===== src/rtl/cmd_scheduler.sv =====
// Command scheduler: merges UART command bytes and button edges into a 4-entry FIFO and
// replays each command on cmd_o for HOLD_CYCLES cycles followed by a GAP_CYCLES quiet gap.
module cmd_scheduler #(
    parameter int unsigned HOLD_CYCLES = 4,
    parameter int unsigned GAP_CYCLES  = 4
) (
    input  logic       clk_i,
    input  logic       rst_i,
    input  logic       uart_valid_i,
    input  logic [7:0] uart_data_i,
    input  logic [5:0] btn_i,
    output logic [7:0] cmd_o,
    output logic       busy_o,
    output logic [2:0] level_o,
    output logic [7:0] drop_count_o
);

    localparam int unsigned DEPTH = 4;
    localparam logic [3:0] HoldLoad = 4'(HOLD_CYCLES - 1);
    localparam logic [3:0] GapLoad  = 4'(GAP_CYCLES - 1);

    typedef enum logic [1:0] {StIdle, StHold, StGap} state_e;

    state_e      state_q, state_d;
    logic [3:0]  cnt_q, cnt_d;
    logic [7:0]  cmd_q, cmd_d;
    logic [7:0]  fifo_q [DEPTH];
    logic [1:0]  wr_ptr_q, wr_ptr_d;
    logic [1:0]  rd_ptr_q, rd_ptr_d;
    logic [2:0]  level_q, level_d;
    logic [5:0]  pend_q, pend_d;
    logic [5:0]  btn_prev_q;
    logic [7:0]  drop_q, drop_d;

    logic        pop, push, can_push, uart_legal;
    logic [7:0]  push_data;
    logic [5:0]  pend_all;

    function automatic logic is_legal(input logic [7:0] b);
        return (b == 8'h65) || (b == 8'h70) || (b == 8'h62) ||
               (b == 8'h73) || (b == 8'h74) || (b == 8'h77);
    endfunction

    function automatic logic [7:0] btn_code(input logic [2:0] idx);
        logic [7:0] code;
        case (idx)
            3'd0:    code = 8'h65;
            3'd1:    code = 8'h70;
            3'd2:    code = 8'h62;
            3'd3:    code = 8'h73;
            3'd4:    code = 8'h74;
            3'd5:    code = 8'h77;
            default: code = 8'h00;
        endcase
        return code;
    endfunction

    // Rising edges join the pending set combinationally so a fresh edge can push this cycle.
    always_comb begin
        pop        = (state_q == StIdle) && (level_q != 3'd0);
        can_push   = (level_q < 3'(DEPTH)) || pop;
        pend_all   = pend_q | (btn_i & ~btn_prev_q);
        uart_legal = uart_valid_i && is_legal(uart_data_i);
        push       = 1'b0;
        push_data  = 8'h00;
        pend_d     = pend_all;
        drop_d     = drop_q;
        if (uart_legal) begin
            if (can_push) begin
                push      = 1'b1;
                push_data = uart_data_i;
            end else if (drop_q != 8'hFF) begin
                drop_d = drop_q + 8'd1;
            end
        end else if (can_push) begin
            for (int i = 0; i < 6; i++) begin
                if (pend_all[i] && !push) begin
                    push      = 1'b1;
                    push_data = btn_code(3'(i));
                    pend_d[i] = 1'b0;
                end
            end
        end
    end

    always_comb begin
        wr_ptr_d = push ? wr_ptr_q + 2'd1 : wr_ptr_q;
        rd_ptr_d = pop ? rd_ptr_q + 2'd1 : rd_ptr_q;
        level_d  = level_q;
        case ({push, pop})
            2'b10:   level_d = level_q + 3'd1;
            2'b01:   level_d = level_q - 3'd1;
            default: level_d = level_q;
        endcase
    end

    always_comb begin
        state_d = state_q;
        cnt_d   = cnt_q;
        cmd_d   = cmd_q;
        unique case (state_q)
            StIdle: begin
                if (pop) begin
                    cmd_d   = fifo_q[rd_ptr_q];
                    cnt_d   = HoldLoad;
                    state_d = StHold;
                end else begin
                    cmd_d = 8'h00;
                end
            end
            StHold: begin
                if (cnt_q == 4'd0) begin
                    cmd_d   = 8'h00;
                    cnt_d   = GapLoad;
                    state_d = StGap;
                end else begin
                    cnt_d = cnt_q - 4'd1;
                end
            end
            StGap: begin
                cmd_d = 8'h00;
                if (cnt_q == 4'd0) begin
                    state_d = StIdle;
                end else begin
                    cnt_d = cnt_q - 4'd1;
                end
            end
            default: begin
                state_d = StIdle;
                cmd_d   = 8'h00;
                cnt_d   = 4'd0;
            end
        endcase
    end

    always_ff @(posedge clk_i or posedge rst_i) begin
        if (rst_i) begin
            state_q    <= StIdle;
            cnt_q      <= 4'd0;
            cmd_q      <= 8'h00;
            wr_ptr_q   <= 2'd0;
            rd_ptr_q   <= 2'd0;
            level_q    <= 3'd0;
            pend_q     <= 6'd0;
            btn_prev_q <= 6'd0;
            drop_q     <= 8'd0;
        end else begin
            state_q    <= state_d;
            cnt_q      <= cnt_d;
            cmd_q      <= cmd_d;
            wr_ptr_q   <= wr_ptr_d;
            rd_ptr_q   <= rd_ptr_d;
            level_q    <= level_d;
            pend_q     <= pend_d;
            btn_prev_q <= btn_i;
            drop_q     <= drop_d;
        end
    end

    // Storage needs no reset: pointers and level define which entries are live.
    always_ff @(posedge clk_i) begin
        if (push) begin
            fifo_q[wr_ptr_q] <= push_data;
        end
    end

    assign cmd_o        = cmd_q;
    assign busy_o       = (state_q != StIdle);
    assign level_o      = level_q;
    assign drop_count_o = drop_q;

endmodule


===== config.mk =====
export PLATFORM = asap7
export DESIGN_NAME = cmd_scheduler
export DESIGN_NICKNAME = d
export VERILOG_FILES = /design/src/rtl/cmd_scheduler.sv
export SDC_FILE = /design/constraint.sdc
export NUM_CORES = 1
export LEC_CHECK = 0
export BUFFER_PORTS_ARGS = -buffer_cell BUFx2_ASAP7_75t_R
export CORE_UTILIZATION = 58
export CORNER = TC
export CTS_CLUSTER_DIAMETER = 25
export DETAILED_ROUTE_END_ITERATION = 6
export PLACE_DENSITY = 0.87
export SYNTH_ARGS = -nofsm -noshare
export SYNTH_HDL_FRONTEND = slang
export SYNTH_SLANG_ARGS = --single-unit
export TNS_END_PERCENT = 30

===== constraint.sdc =====
# times in ps, capacitances in fF
create_clock -name clk_i -period 400 [get_ports clk_i]
set_input_delay 20 -clock clk_i [delete_from_list [all_inputs] [get_ports clk_i]]
set_output_delay 20 -clock clk_i [all_outputs]
set_load 5 [all_outputs]

==> impl_metrics.csv, run 1 <==
group,metric,value,unit
routing,first_pass_iters,4,
pwr,peakVddDrop,0.00204,V
status,status,"finished clean",
yosys,synth_top_area_cell,"DFFASRHQNx1",
setup_path,critPathTopFamily,"simple AND/OR/NAND/NOR gates",
timing,setup_violations,0,
global_routing,grtUsageTotal,0.0845,
cells_and_area,fin_area,51.3,um^2
pwr,leakage,43.0,nW
timing,fin_crit,308,ps
clock_tree,clock_latency,62,ps
floorplan,initial_utilization,0.609,
placed_design,io_buffers,34,
clock_tree,clk_pin_slew,29,ps
placed_design,post_dp_cell_area,48.5,um^2
yosys,netlist_area,44.1,um^2
clock_tree,cts_root_buf,"BUFx2",
global_routing,grt_pass1_wl,1220,um
placed_design,dpl.hpwl,557,um
floorplan,die_h,10.7,um
yosys,synth_async_sr_flop_share,0.655,
timing,fin_ws,91.9,ps
placed_design,dp_cells,426,
yosys,synth_common_cells,"NAND2x1 (44), INVx1 (39), DFFASRHQNx1 (38)",
clock_tree,clk_path_buf_depth,2,
setup_path,critPathArrivalTime,351,ps
routing,via_per_inst,6.23,
floorplan,die-area,115,um^2
global_routing,grt_max_degree,39,
timing,finalCritPeriodShare,0.770,
clock_tree,htree_levels,3,
setup_path,path_buf_inv,1,
timing,drv_slew,0,
global_routing,grt.overflow.total,0,
pwr,clock_power_share,0.312,
timing,maxSlewHeadroom,0.606,
routing,drc,0,
cells_and_area,n_fill_cell,348,
routing,drt-initial-drc-count,39,
cells_and_area,antenna_cells,0,
cells_and_area,utilization,0.709,
pwr,seqPwrFrac,0.492,
floorplan,num_rows,31,
setup_path,required,443,ps
setup_path,crit_slowest_cell,"DFFASRHQNx1",
routing,post_drt_wl_per_cell,1.61,um
setup_path,path_max_fanout,10,
timing,hold_violations,0,
timing,clock_skew,5.99,ps
pwr,p_per_area,6970,nW/um^2
setup_path,worstSetupPathType,"flop to flop",
hold_path,min_path_type,"input port to flop",
pwr,fin_total_pwr,357,uW
routing,antenna_left,0,
timing,tightest_slew,126,ps
pwr,power.net_switching,112,uW
routing,wirelength,741,um
placed_design,pre_cts_ws,95.5,ps
yosys,synth_most_common_cell,"NAND2x1",
yosys,yosys_warnings,1,
cells_and_area,layout.cells.non_filler,461,
yosys,ys.flop_type,"DFFASRHQNx1",
setup_path,cp-start-kind,"flop",
yosys,syn_inst,308,
routing,vias,2872,
cells_and_area,regArea,20.2,um^2
setup_path,worst_path_largest_cell_delay,87,ps
setup_path,path_cells,"AND2x4 > INVx2 > OR2x2 > NAND2x1 > AO211x2 > OA31x2 > XNOR2x1",
placed_design,gp_congestion,0.541,
timing,finalSetupTns,0,ps
timing,fin_hold_ws,9.08,ps
yosys,synth_area_leaders,"DFFASRHQNx1 (33%), DFFHQNx1 (13%), NAND2x1 (8.7%)",
timing,fmax,3250,MHz
pwr,p_int,246,uW
floorplan,boundaryPins,37,
clock_tree,cts_resized,0,
yosys,synth-seq-area-share,0.459,
floorplan,die_x,10.7,um
global_routing,grt_pass1_vias,2751,
cells_and_area,drive_above_1_share,0.356,
clock_tree,cts-buffers-inserted,9,
floorplan,core,72.3,um^2
cells_and_area,layout.nets,411,
cells_and_area,area_growth,16.4,%
setup_path,endpoint_kind,"flop",
pwr,p_sw_frac,0.312,
cells_and_area,multiInputGateArea,20.4,um^2
yosys,synth_cell_types,39,
clock_tree,tritoncts,"built",
job,cap_violations,0,
yosys,yosysTopAreaCellShare,0.327,
timing,rsz0062_at_grt,"false",
clock_tree,cts.sinks,58,
pwr,p_comb_frac,0.196,
yosys,ys_ff_latch,58,
yosys,syn_avg_cell_area,0.143,um^2
## worst register-to-register path, delay by kind of cell (launching register included)
family          cells  stage delay (ps)
buf+inv             1               12
xor+xnor            1               22
flops               1               87
simple gates        3              108
compound gates      2               62
## what timing repair did
action / 4_1_cts / 5_1_grt
hold buffers: 19 / 0
hold endpoints to repair: 48 / 0
setup buffers: 0 / 0
## per-layer routing
layer  wire (um)  global-route usage  vias up
M4            68              0.0288       29
M1             -                   -     1149
M2           255               0.172     1547
M3           397               0.181      147
M7             0                   0        -
M5            20              0.0304        0
M6             0                   0        0
## registers in the layout, indices dropped and copies added, names as in the netlist
name / flops
btn_prev_q: 6
cmd_o: 5
cnt_q: 4
drop_count_o: 8
fifo_q: 20
level_o: 3
pend_q: 6
rd_ptr_q: 2
state_q: 2
wr_ptr_q: 2
## cells in the final DEF, fill, tap and decap left out, types with 2 or more instances in the layout
cell,count
TIELOx1,2
AO32x1,3
AND4x1,5
OAI22x1,5
AND3x1,9
AO21x1,18
NAND2x1,44
DFFASRHQNx1,38
OAI21x1,5
INVx3,2
AND2x2,22
OR3x1,7
INVx1,39
DFFHQNx1,20
AOI22x1,9
OA211x2,8
TIEHIx1,38
AO211x2,2
BUFx2,63
NOR2x1,6
OR4x1,2
OA21x2,21
NAND3x1,2
XNOR2x2,11
BUFx4f,2
## logic make-up (layout without fill, tap and decap cells)
logic type,count (synthesis),in the layout,share of synthesized area
XOR/XNOR,13,13,0.0476
flip-flops,58,58,0.459
AO/OA/AOI/OAI,74,74,0.196
adder cells (fa/ha/maj),1,1,0.00298
buffers and inverters,57,110,0.0767
other,2,40,0.00198
AND/OR/NAND/NOR,103,103,0.215
## final cells by class
cell class,instances,area share
tap,62,0.0352
clock buffer,14,0.0247
timing repair buffer,54,0.0770
sequential,58,0.395
tie,40,0.0341
inverter,40,0.0344
clock inverter,2,0.00284
multi-input combinational,191,0.397
## worst paths after layout
path / start / slack, ps / depth (start not counted) / to
setup / recovery: state_q[1] / 92 / 7 / level_o[1]
hold / removal: btn_i[5] / 9 / 4 / btn_prev_q[5]
setup reg to reg: state_q[1] / 92 / 7 / level_o[1]
hold reg to reg: fifo_q[1][6] / 51 / 1 / fifo_q[1][6]
max in group asynchronous: rst_i / 356 / 4 / btn_prev_q[5]
min in group asynchronous: rst_i / 11 / 4 / cnt_q[1]
## power groups by stage
stage / combinational, mW / sequential, mW / clock, mW
after CTS: 0.0699 / 0.176 / 0.112
final: 0.0700 / 0.176 / 0.112
after floorplan: 0.0518 / 0.179 / 0
after detailed placement: 0.0667 / 0.181 / 0
after global routing: 0.0728 / 0.176 / 0.119
after global placement: 0.0654 / 0.181 / 0
Power figures use the tool's default switching activity.
==> run 2: changes to the inputs <==
==> constraint.sdc (replaced) <==
# times in ps, capacitances in fF
create_clock -name clk_i -period 290 [get_ports clk_i]
set_input_delay 14.5 -clock clk_i [delete_from_list [all_inputs] [get_ports clk_i]]
set_output_delay 14.5 -clock clk_i [all_outputs]
set_load 5 [all_outputs]
==> run 2 against run 1 <==
Compared with the run above:
- via count is 4.5% higher
- maximum frequency is 9.2% higher
- clock power is 96% higher
- sequential power is 34% higher
- routed wire length is 0.94% higher
- cell count is 3.9% higher
- critical path depth is 1 lower
- hold slack worse by 5.4 ps
- non-clock buffer count is 18 higher
- cell area is 4.4% higher
- register-to-register slack worse by 84 ps
- utilization is 3.1 points higher
- critical path type unchanged
- largest power group unchanged
==> impl_metrics.csv, run 2 (synthesized netlist as in run 1, its figures left out) <==
group,metric,value,unit
timing,finalCritPeriodShare,0.973,
routing,wirelength,748,um
timing,drv_slew,0,
timing,finalSetupTns,0,ps
setup_path,critPathArrivalTime,327,ps
floorplan,die_x,10.7,um
routing,post_drt_wl_per_cell,1.56,um
global_routing,grt_max_degree,39,
job,cap_violations,0,
hold_path,min_to,"btn_prev_q[1]",
clock_tree,htree_levels,3,
routing,vias,3000,
setup_path,rr_endpoint,"drop_count_o[5]",
setup_path,rr_worst_depth,6,
clock_tree,cts-buffers-inserted,9,
placed_design,io_buffers,34,
floorplan,die_h,10.7,um
setup_path,r2r_start,"drop_count_o[4]",
global_routing,grt.overflow.total,0,
status,status,"finished clean",
global_routing,grt_pass1_vias,2914,
timing,hold_violations,0,
pwr,leakage,47.1,nW
clock_tree,clk_path_buf_depth,2,
setup_path,worstSetupPathType,"flop to flop",
placed_design,pre_cts_ws,3.57,ps
cells_and_area,n_fill_cell,354,
timing,clock_skew,5.80,ps
routing,first_pass_iters,4,
placed_design,gp_congestion,0.531,
cells_and_area,largest_reg_flops,20,
cells_and_area,layout_commonest_cell,"BUFx2",
routing,antenna_left,0,
cells_and_area,layout.nets,429,
global_routing,grtUsageTotal,0.0853,
pwr,peakVddDrop,0.00328,V
cells_and_area,area_growth,21.5,%
global_routing,grt_pass1_wl,1240,um
setup_path,r2r_slack,8,ps
placed_design,dpl.hpwl,549,um
timing,fin_crit,282,ps
floorplan,num_rows,31,
pwr,fin_total_pwr,569,uW
floorplan,core,72.3,um^2
routing,via_per_inst,6.26,
cells_and_area,antenna_cells,0,
timing,fmax,3540,MHz
timing,rsz0062_at_grt,"false",
floorplan,initial_utilization,0.609,
hold_path,hold_start,"btn_i[1]",
clock_tree,cts_root_buf,"BUFx2",
hold_path,min_path_type,"input port to flop",
setup_path,path_max_fanout,6,
clock_tree,cts_setup_buffers,0,
clock_tree,clk_pin_slew,30,ps
hold_path,hold_path_depth,4,
pwr,p_per_area,10600,nW/um^2
timing,setup_violations,0,
cells_and_area,largest_register,"fifo_q",
clock_tree,tritoncts,"built",
routing,drt-initial-drc-count,19,
clock_tree,clock_latency,62,ps
cells_and_area,drive_above_1_share,0.386,
floorplan,die-area,115,um^2
routing,drc,0,
cells_and_area,final_cell_mix,"BUFx2 (67), NAND2x1 (44), INVx1 (39), DFFASRHQNx1 (38), TIEHIx1 (38)",
setup_path,cp-start-kind,"flop",
timing,fin_ws,7.73,ps
floorplan,boundaryPins,37,
setup_path,required,334,ps
clock_tree,cts.sinks,58,
timing,tightest_slew,112,ps
setup_path,endpoint_kind,"flop",
timing,fin_hold_ws,3.71,ps
timing,maxSlewHeadroom,0.650,
## run 2: worst max path at each step
stage	start	end	slack, ps	cells after the start
after floorplan	state_q[1]	level_o[1]	0.009	8
after global placement	btn_prev_q[4]	level_o[1]	8	6
after detailed placement	btn_prev_q[4]	level_o[1]	4	6
after CTS	btn_prev_q[3]	level_o[1]	2	6
after global routing	drop_count_o[4]	drop_count_o[5]	1	6
final	drop_count_o[4]	drop_count_o[5]	8	6
## run 2: what timing repair did
action,4_1_cts,5_1_grt
endpoints found under the setup margin,0,6
hold endpoints to repair,50,0
resized for setup,0,1
hold buffers,23,0
## run 2: power breakdown
part           internal, mW  total, mW  switching (mW)
sequential            0.227      0.236         0.00976
combinational        0.0516      0.113          0.0611
clock                 0.131      0.220          0.0891
## run 2: cell type report
cell class,count,area (um^2),area share
multi-input cells,191,20.4,0.381
flip-flops and latches,58,20.2,0.378
repair buffers,72,5.47,0.102
clock buffers,15,2.04,0.0381
well taps,62,1.81,0.0338
inverters,40,1.78,0.0332
tie cells,40,1.75,0.0327
clock inverters,1,0.0729,0.00136
## run 2: per-stage QoR
| stage | utilization | area [um^2] | instances |
|---|---|---|---|
| finish | 0.740 | 53.5 | 479 |
| floorplan | - | 45.8 | 346 |
| global route | 0.740 | 53.5 | 479 |
| detailed placement | 0.688 | 49.7 | 440 |
| CTS | 0.740 | 53.5 | 479 |
| global placement | 0.688 | 49.7 | 440 |
## run 2: routing by layer
layer / global-route usage / up-vias / routed length (um)
M1: - / 1185 / -
M2: 0.174 / 1649 / 269
M3: 0.178 / 135 / 385
M4: 0.0260 / 31 / 60
M5: 0.0390 / 0 / 33
M6: 0 / 0 / 0
M7: 0 / - / 0
## run 2: worst max-delay path: stages (launching register included)
cell and delay (ps):
DFFASRHQNx1 66, OR5x1 54, OR3x1 37, NOR2x1 19, NOR3x1 30, AND2x2 31, XNOR2x2 28
==> run 3: changes to the inputs <==
--- a/config.mk
+++ b/config.mk
@@ -6,11 +6,12 @@
 export NUM_CORES = 1
 export LEC_CHECK = 0
 export BUFFER_PORTS_ARGS = -buffer_cell BUFx2_ASAP7_75t_R
-export CORE_UTILIZATION = 58
+export CORE_ASPECT_RATIO = 0.8
+export CORE_UTILIZATION = 38
 export CORNER = TC
 export CTS_CLUSTER_DIAMETER = 25
 export DETAILED_ROUTE_END_ITERATION = 6
-export PLACE_DENSITY = 0.87
+export PLACE_DENSITY = 0.65
 export SYNTH_ARGS = -nofsm -noshare
 export SYNTH_HDL_FRONTEND = slang
 export SYNTH_SLANG_ARGS = --single-unit
==> constraint.sdc (replaced) <==
# times in ps, capacitances in fF
create_clock -name clk_i -period 265 [get_ports clk_i]
set_input_delay 13.25 -clock clk_i [delete_from_list [all_inputs] [get_ports clk_i]]
set_output_delay 13.25 -clock clk_i [all_outputs]
set_load 5 [all_outputs]
==> run 3 against run 2 <==
Compared with the run above:
- the flow now finishes with violations (setup timing)
- power grew 17%
- combinational power is 13% higher
- largest cell class unchanged
- highest routed layer unchanged
- sequential share of layout area decreased by 1.8 points
- sequential power is 10% higher
- via count decreased by 0.60%
- die area rose by 42%
==> impl_metrics.csv, run 3 (synthesized netlist as in run 1, its figures left out) <==
group,metric,value,unit
global_routing,grt_max_degree,39,
clock_tree,htree_levels,3,
clock_tree,clk_path_buf_depth,2,
timing,tightest_slew,121,ps
setup_path,critPathArrivalTime,322,ps
routing,wirelength,767,um
timing,drv_slew,0,
routing,via_per_inst,5.90,
placed_design,post_dp_cell_area,52.1,um^2
placed_design,io_buffers,34,
cells_and_area,layout.cells.non_filler,505,
clock_tree,clock_latency,61,ps
routing,drc,0,
timing,clock_skew,4.08,ps
timing,setup_violations,5,
cells_and_area,largest_register,"fifo_q",
pwr,p_int,491,uW
cells_and_area,fin_area,56.2,um^2
clock_tree,clk_pin_slew,22,ps
setup_path,path_max_fanout,6,
pwr,p_comb_frac,0.192,
status,status,"finished, violations left",
placed_design,dp_cells,470,
timing,finalCritPeriodShare,1.03,
floorplan,die-area,163,um^2
setup_path,required,313,ps
clock_tree,cts.sinks,58,
hold_path,min_path_type,"input port to flop",
hold_path,hold_start,"btn_i[5]",
clock_tree,cts_setup_buffers,0,
setup_path,r2r_start,"drop_count_o[3]",
placed_design,dpl.hpwl,588,um
timing,fin_ws,-9.15,ps
cells_and_area,layout_commonest_cell,"BUFx2",
setup_path,worstSetupPathType,"flop to flop",
setup_path,path_cells,"OR5x1 > OR3x1 > NOR2x1 > NOR3x1 > AND2x2 > XNOR2x2",
setup_path,worst_path_largest_cell_delay,64,ps
floorplan,initial_utilization,0.389,
status,violations,"setup timing",
pwr,peakVddDrop,0.00396,V
routing,first_pass_iters,3,
setup_path,crit_slowest_cell,"DFFASRHQNx1",
pwr,leakage,52.3,nW
floorplan,die_x,14.0,um
timing,finalSetupTns,-33.4,ps
global_routing,grtUsageTotal,0.0625,
global_routing,grt_pass1_vias,2901,
cells_and_area,drive_above_1_share,0.418,
setup_path,cp-start-kind,"flop",
timing,rsz0062_at_grt,"true",
setup_path,path_buf_inv,0,
cells_and_area,antenna_cells,0,
global_routing,grt.overflow.total,0,
setup_path,endpoint_kind,"flop",
cells_and_area,layout.nets,447,
setup_path,critPathTopFamily,"simple AND/OR/NAND/NOR gates",
pwr,p_sw_frac,0.263,
cells_and_area,area_growth,27.4,%
cells_and_area,n_fill_cell,575,
job,cap_violations,0,
global_routing,grt_pass1_wl,1310,um
setup_path,critical_path.startpoint,"drop_count_o[3]",
routing,post_drt_wl_per_cell,1.52,um
clock_tree,cts_root_buf,"BUFx4",
clock_tree,tritoncts,"built",
pwr,p_per_area,11900,nW/um^2
timing,hold_violations,0,
pwr,fin_total_pwr,667,uW
floorplan,num_rows,35,
floorplan,die_h,11.6,um
clock_tree,cts-buffers-inserted,9,
timing,maxSlewHeadroom,0.623,
cells_and_area,final_cell_mix,"BUFx2 (53), NAND2x1 (43), INVx1 (39), DFFASRHQNx1 (38), TIEHIx1 (38)",
routing,drt-initial-drc-count,34,
timing,fin_crit,274,ps
pwr,clock_power_share,0.418,
placed_design,gp_congestion,0.522,
timing,fmax,3650,MHz
pwr,seqPwrFrac,0.390,
pwr,power.net_switching,176,uW
routing,antenna_left,0,
floorplan,boundaryPins,37,
floorplan,core,113,um^2
routing,vias,2982,
cells_and_area,largest_reg_flops,20,
[run 3: changes by cell type in the layout (fill, tap and decap cells not counted), moves of 2 or more]
cell / before / now
BUFx3: 15 / 35
BUFx2: 67 / 53
BUFx4: 0 / 10
BUFx6f: 0 / 2
[run 3: per-stage QoR]
stage | util | hold slack, ps | setup slack, ps
global route | 0.496 | 1.60 | -17.4
floorplan | - | 2.87 | -16.9
detailed placement | 0.460 | 20.8 | -17.0
global placement | 0.460 | 20.6 | -12.1
finish | 0.496 | 4.05 | -9.15
CTS | 0.495 | 2.04 | -8.74
[run 3: power by group through the flow]
stage,clock [mW],combinational (mW),sequential [mW]
floorplan,0,0.0780,0.270
global placement,0,0.122,0.267
detailed placement,0,0.123,0.267
CTS,0.282,0.128,0.260
global route,0.289,0.134,0.261
finish,0.279,0.128,0.260
[run 3: per-layer routing]
metal	global-route usage	wire length, um	part of all wire	vias to the layer above
M2	0.147	336	0.44	1627
M5	0.0240	28	0.037	0
M3	0.113	344	0.45	107
M6	0	0	0	0
M4	0.0255	58	0.076	26
M1	-	-	-	1222
M7	0	0	0	-
[run 3: layout make-up]
cell class | count | area [um^2] | area share
Sequential cell | 58 | 20.2 | 0.360
Timing Repair Buffer | 90 | 7.22 | 0.129
Inverter | 40 | 1.81 | 0.0322
Tap cell | 70 | 2.04 | 0.0363
Tie cell | 40 | 1.75 | 0.0312
Clock inverter | 1 | 0.0729 | 0.00130
Clock buffer | 15 | 2.42 | 0.0431
Multi-Input combinational cell | 191 | 20.6 | 0.367
[run 3: path summary, 6_finish.rpt]
check / end / slack (ps) / cells after the start
max reg2reg: drop_count_o[1] / -9 / 6
min in group asynchronous: drop_count_o[3] / 5 / 4
max: drop_count_o[1] / -9 / 6
min: btn_prev_q[5] / 4 / 4
min reg2reg: fifo_q[3][6] / 52 / 1
max in group asynchronous: pend_q[4] / 225 / 4
[run 3: repair_timing]
item / 4_1_cts / 5_1_grt
pin swaps: 2 / 3
hold buffers: 19 / 0
cloned: 0 / 0
resized for setup: 2 / 1
setup endpoints to repair: 20 / 7
hold endpoints to repair: 46 / 0
[run 3: worst min-delay path, stage by stage]
cell and delay, ps:
BUFx2 15, BUFx2 17, BUFx2 18, BUFx2 18
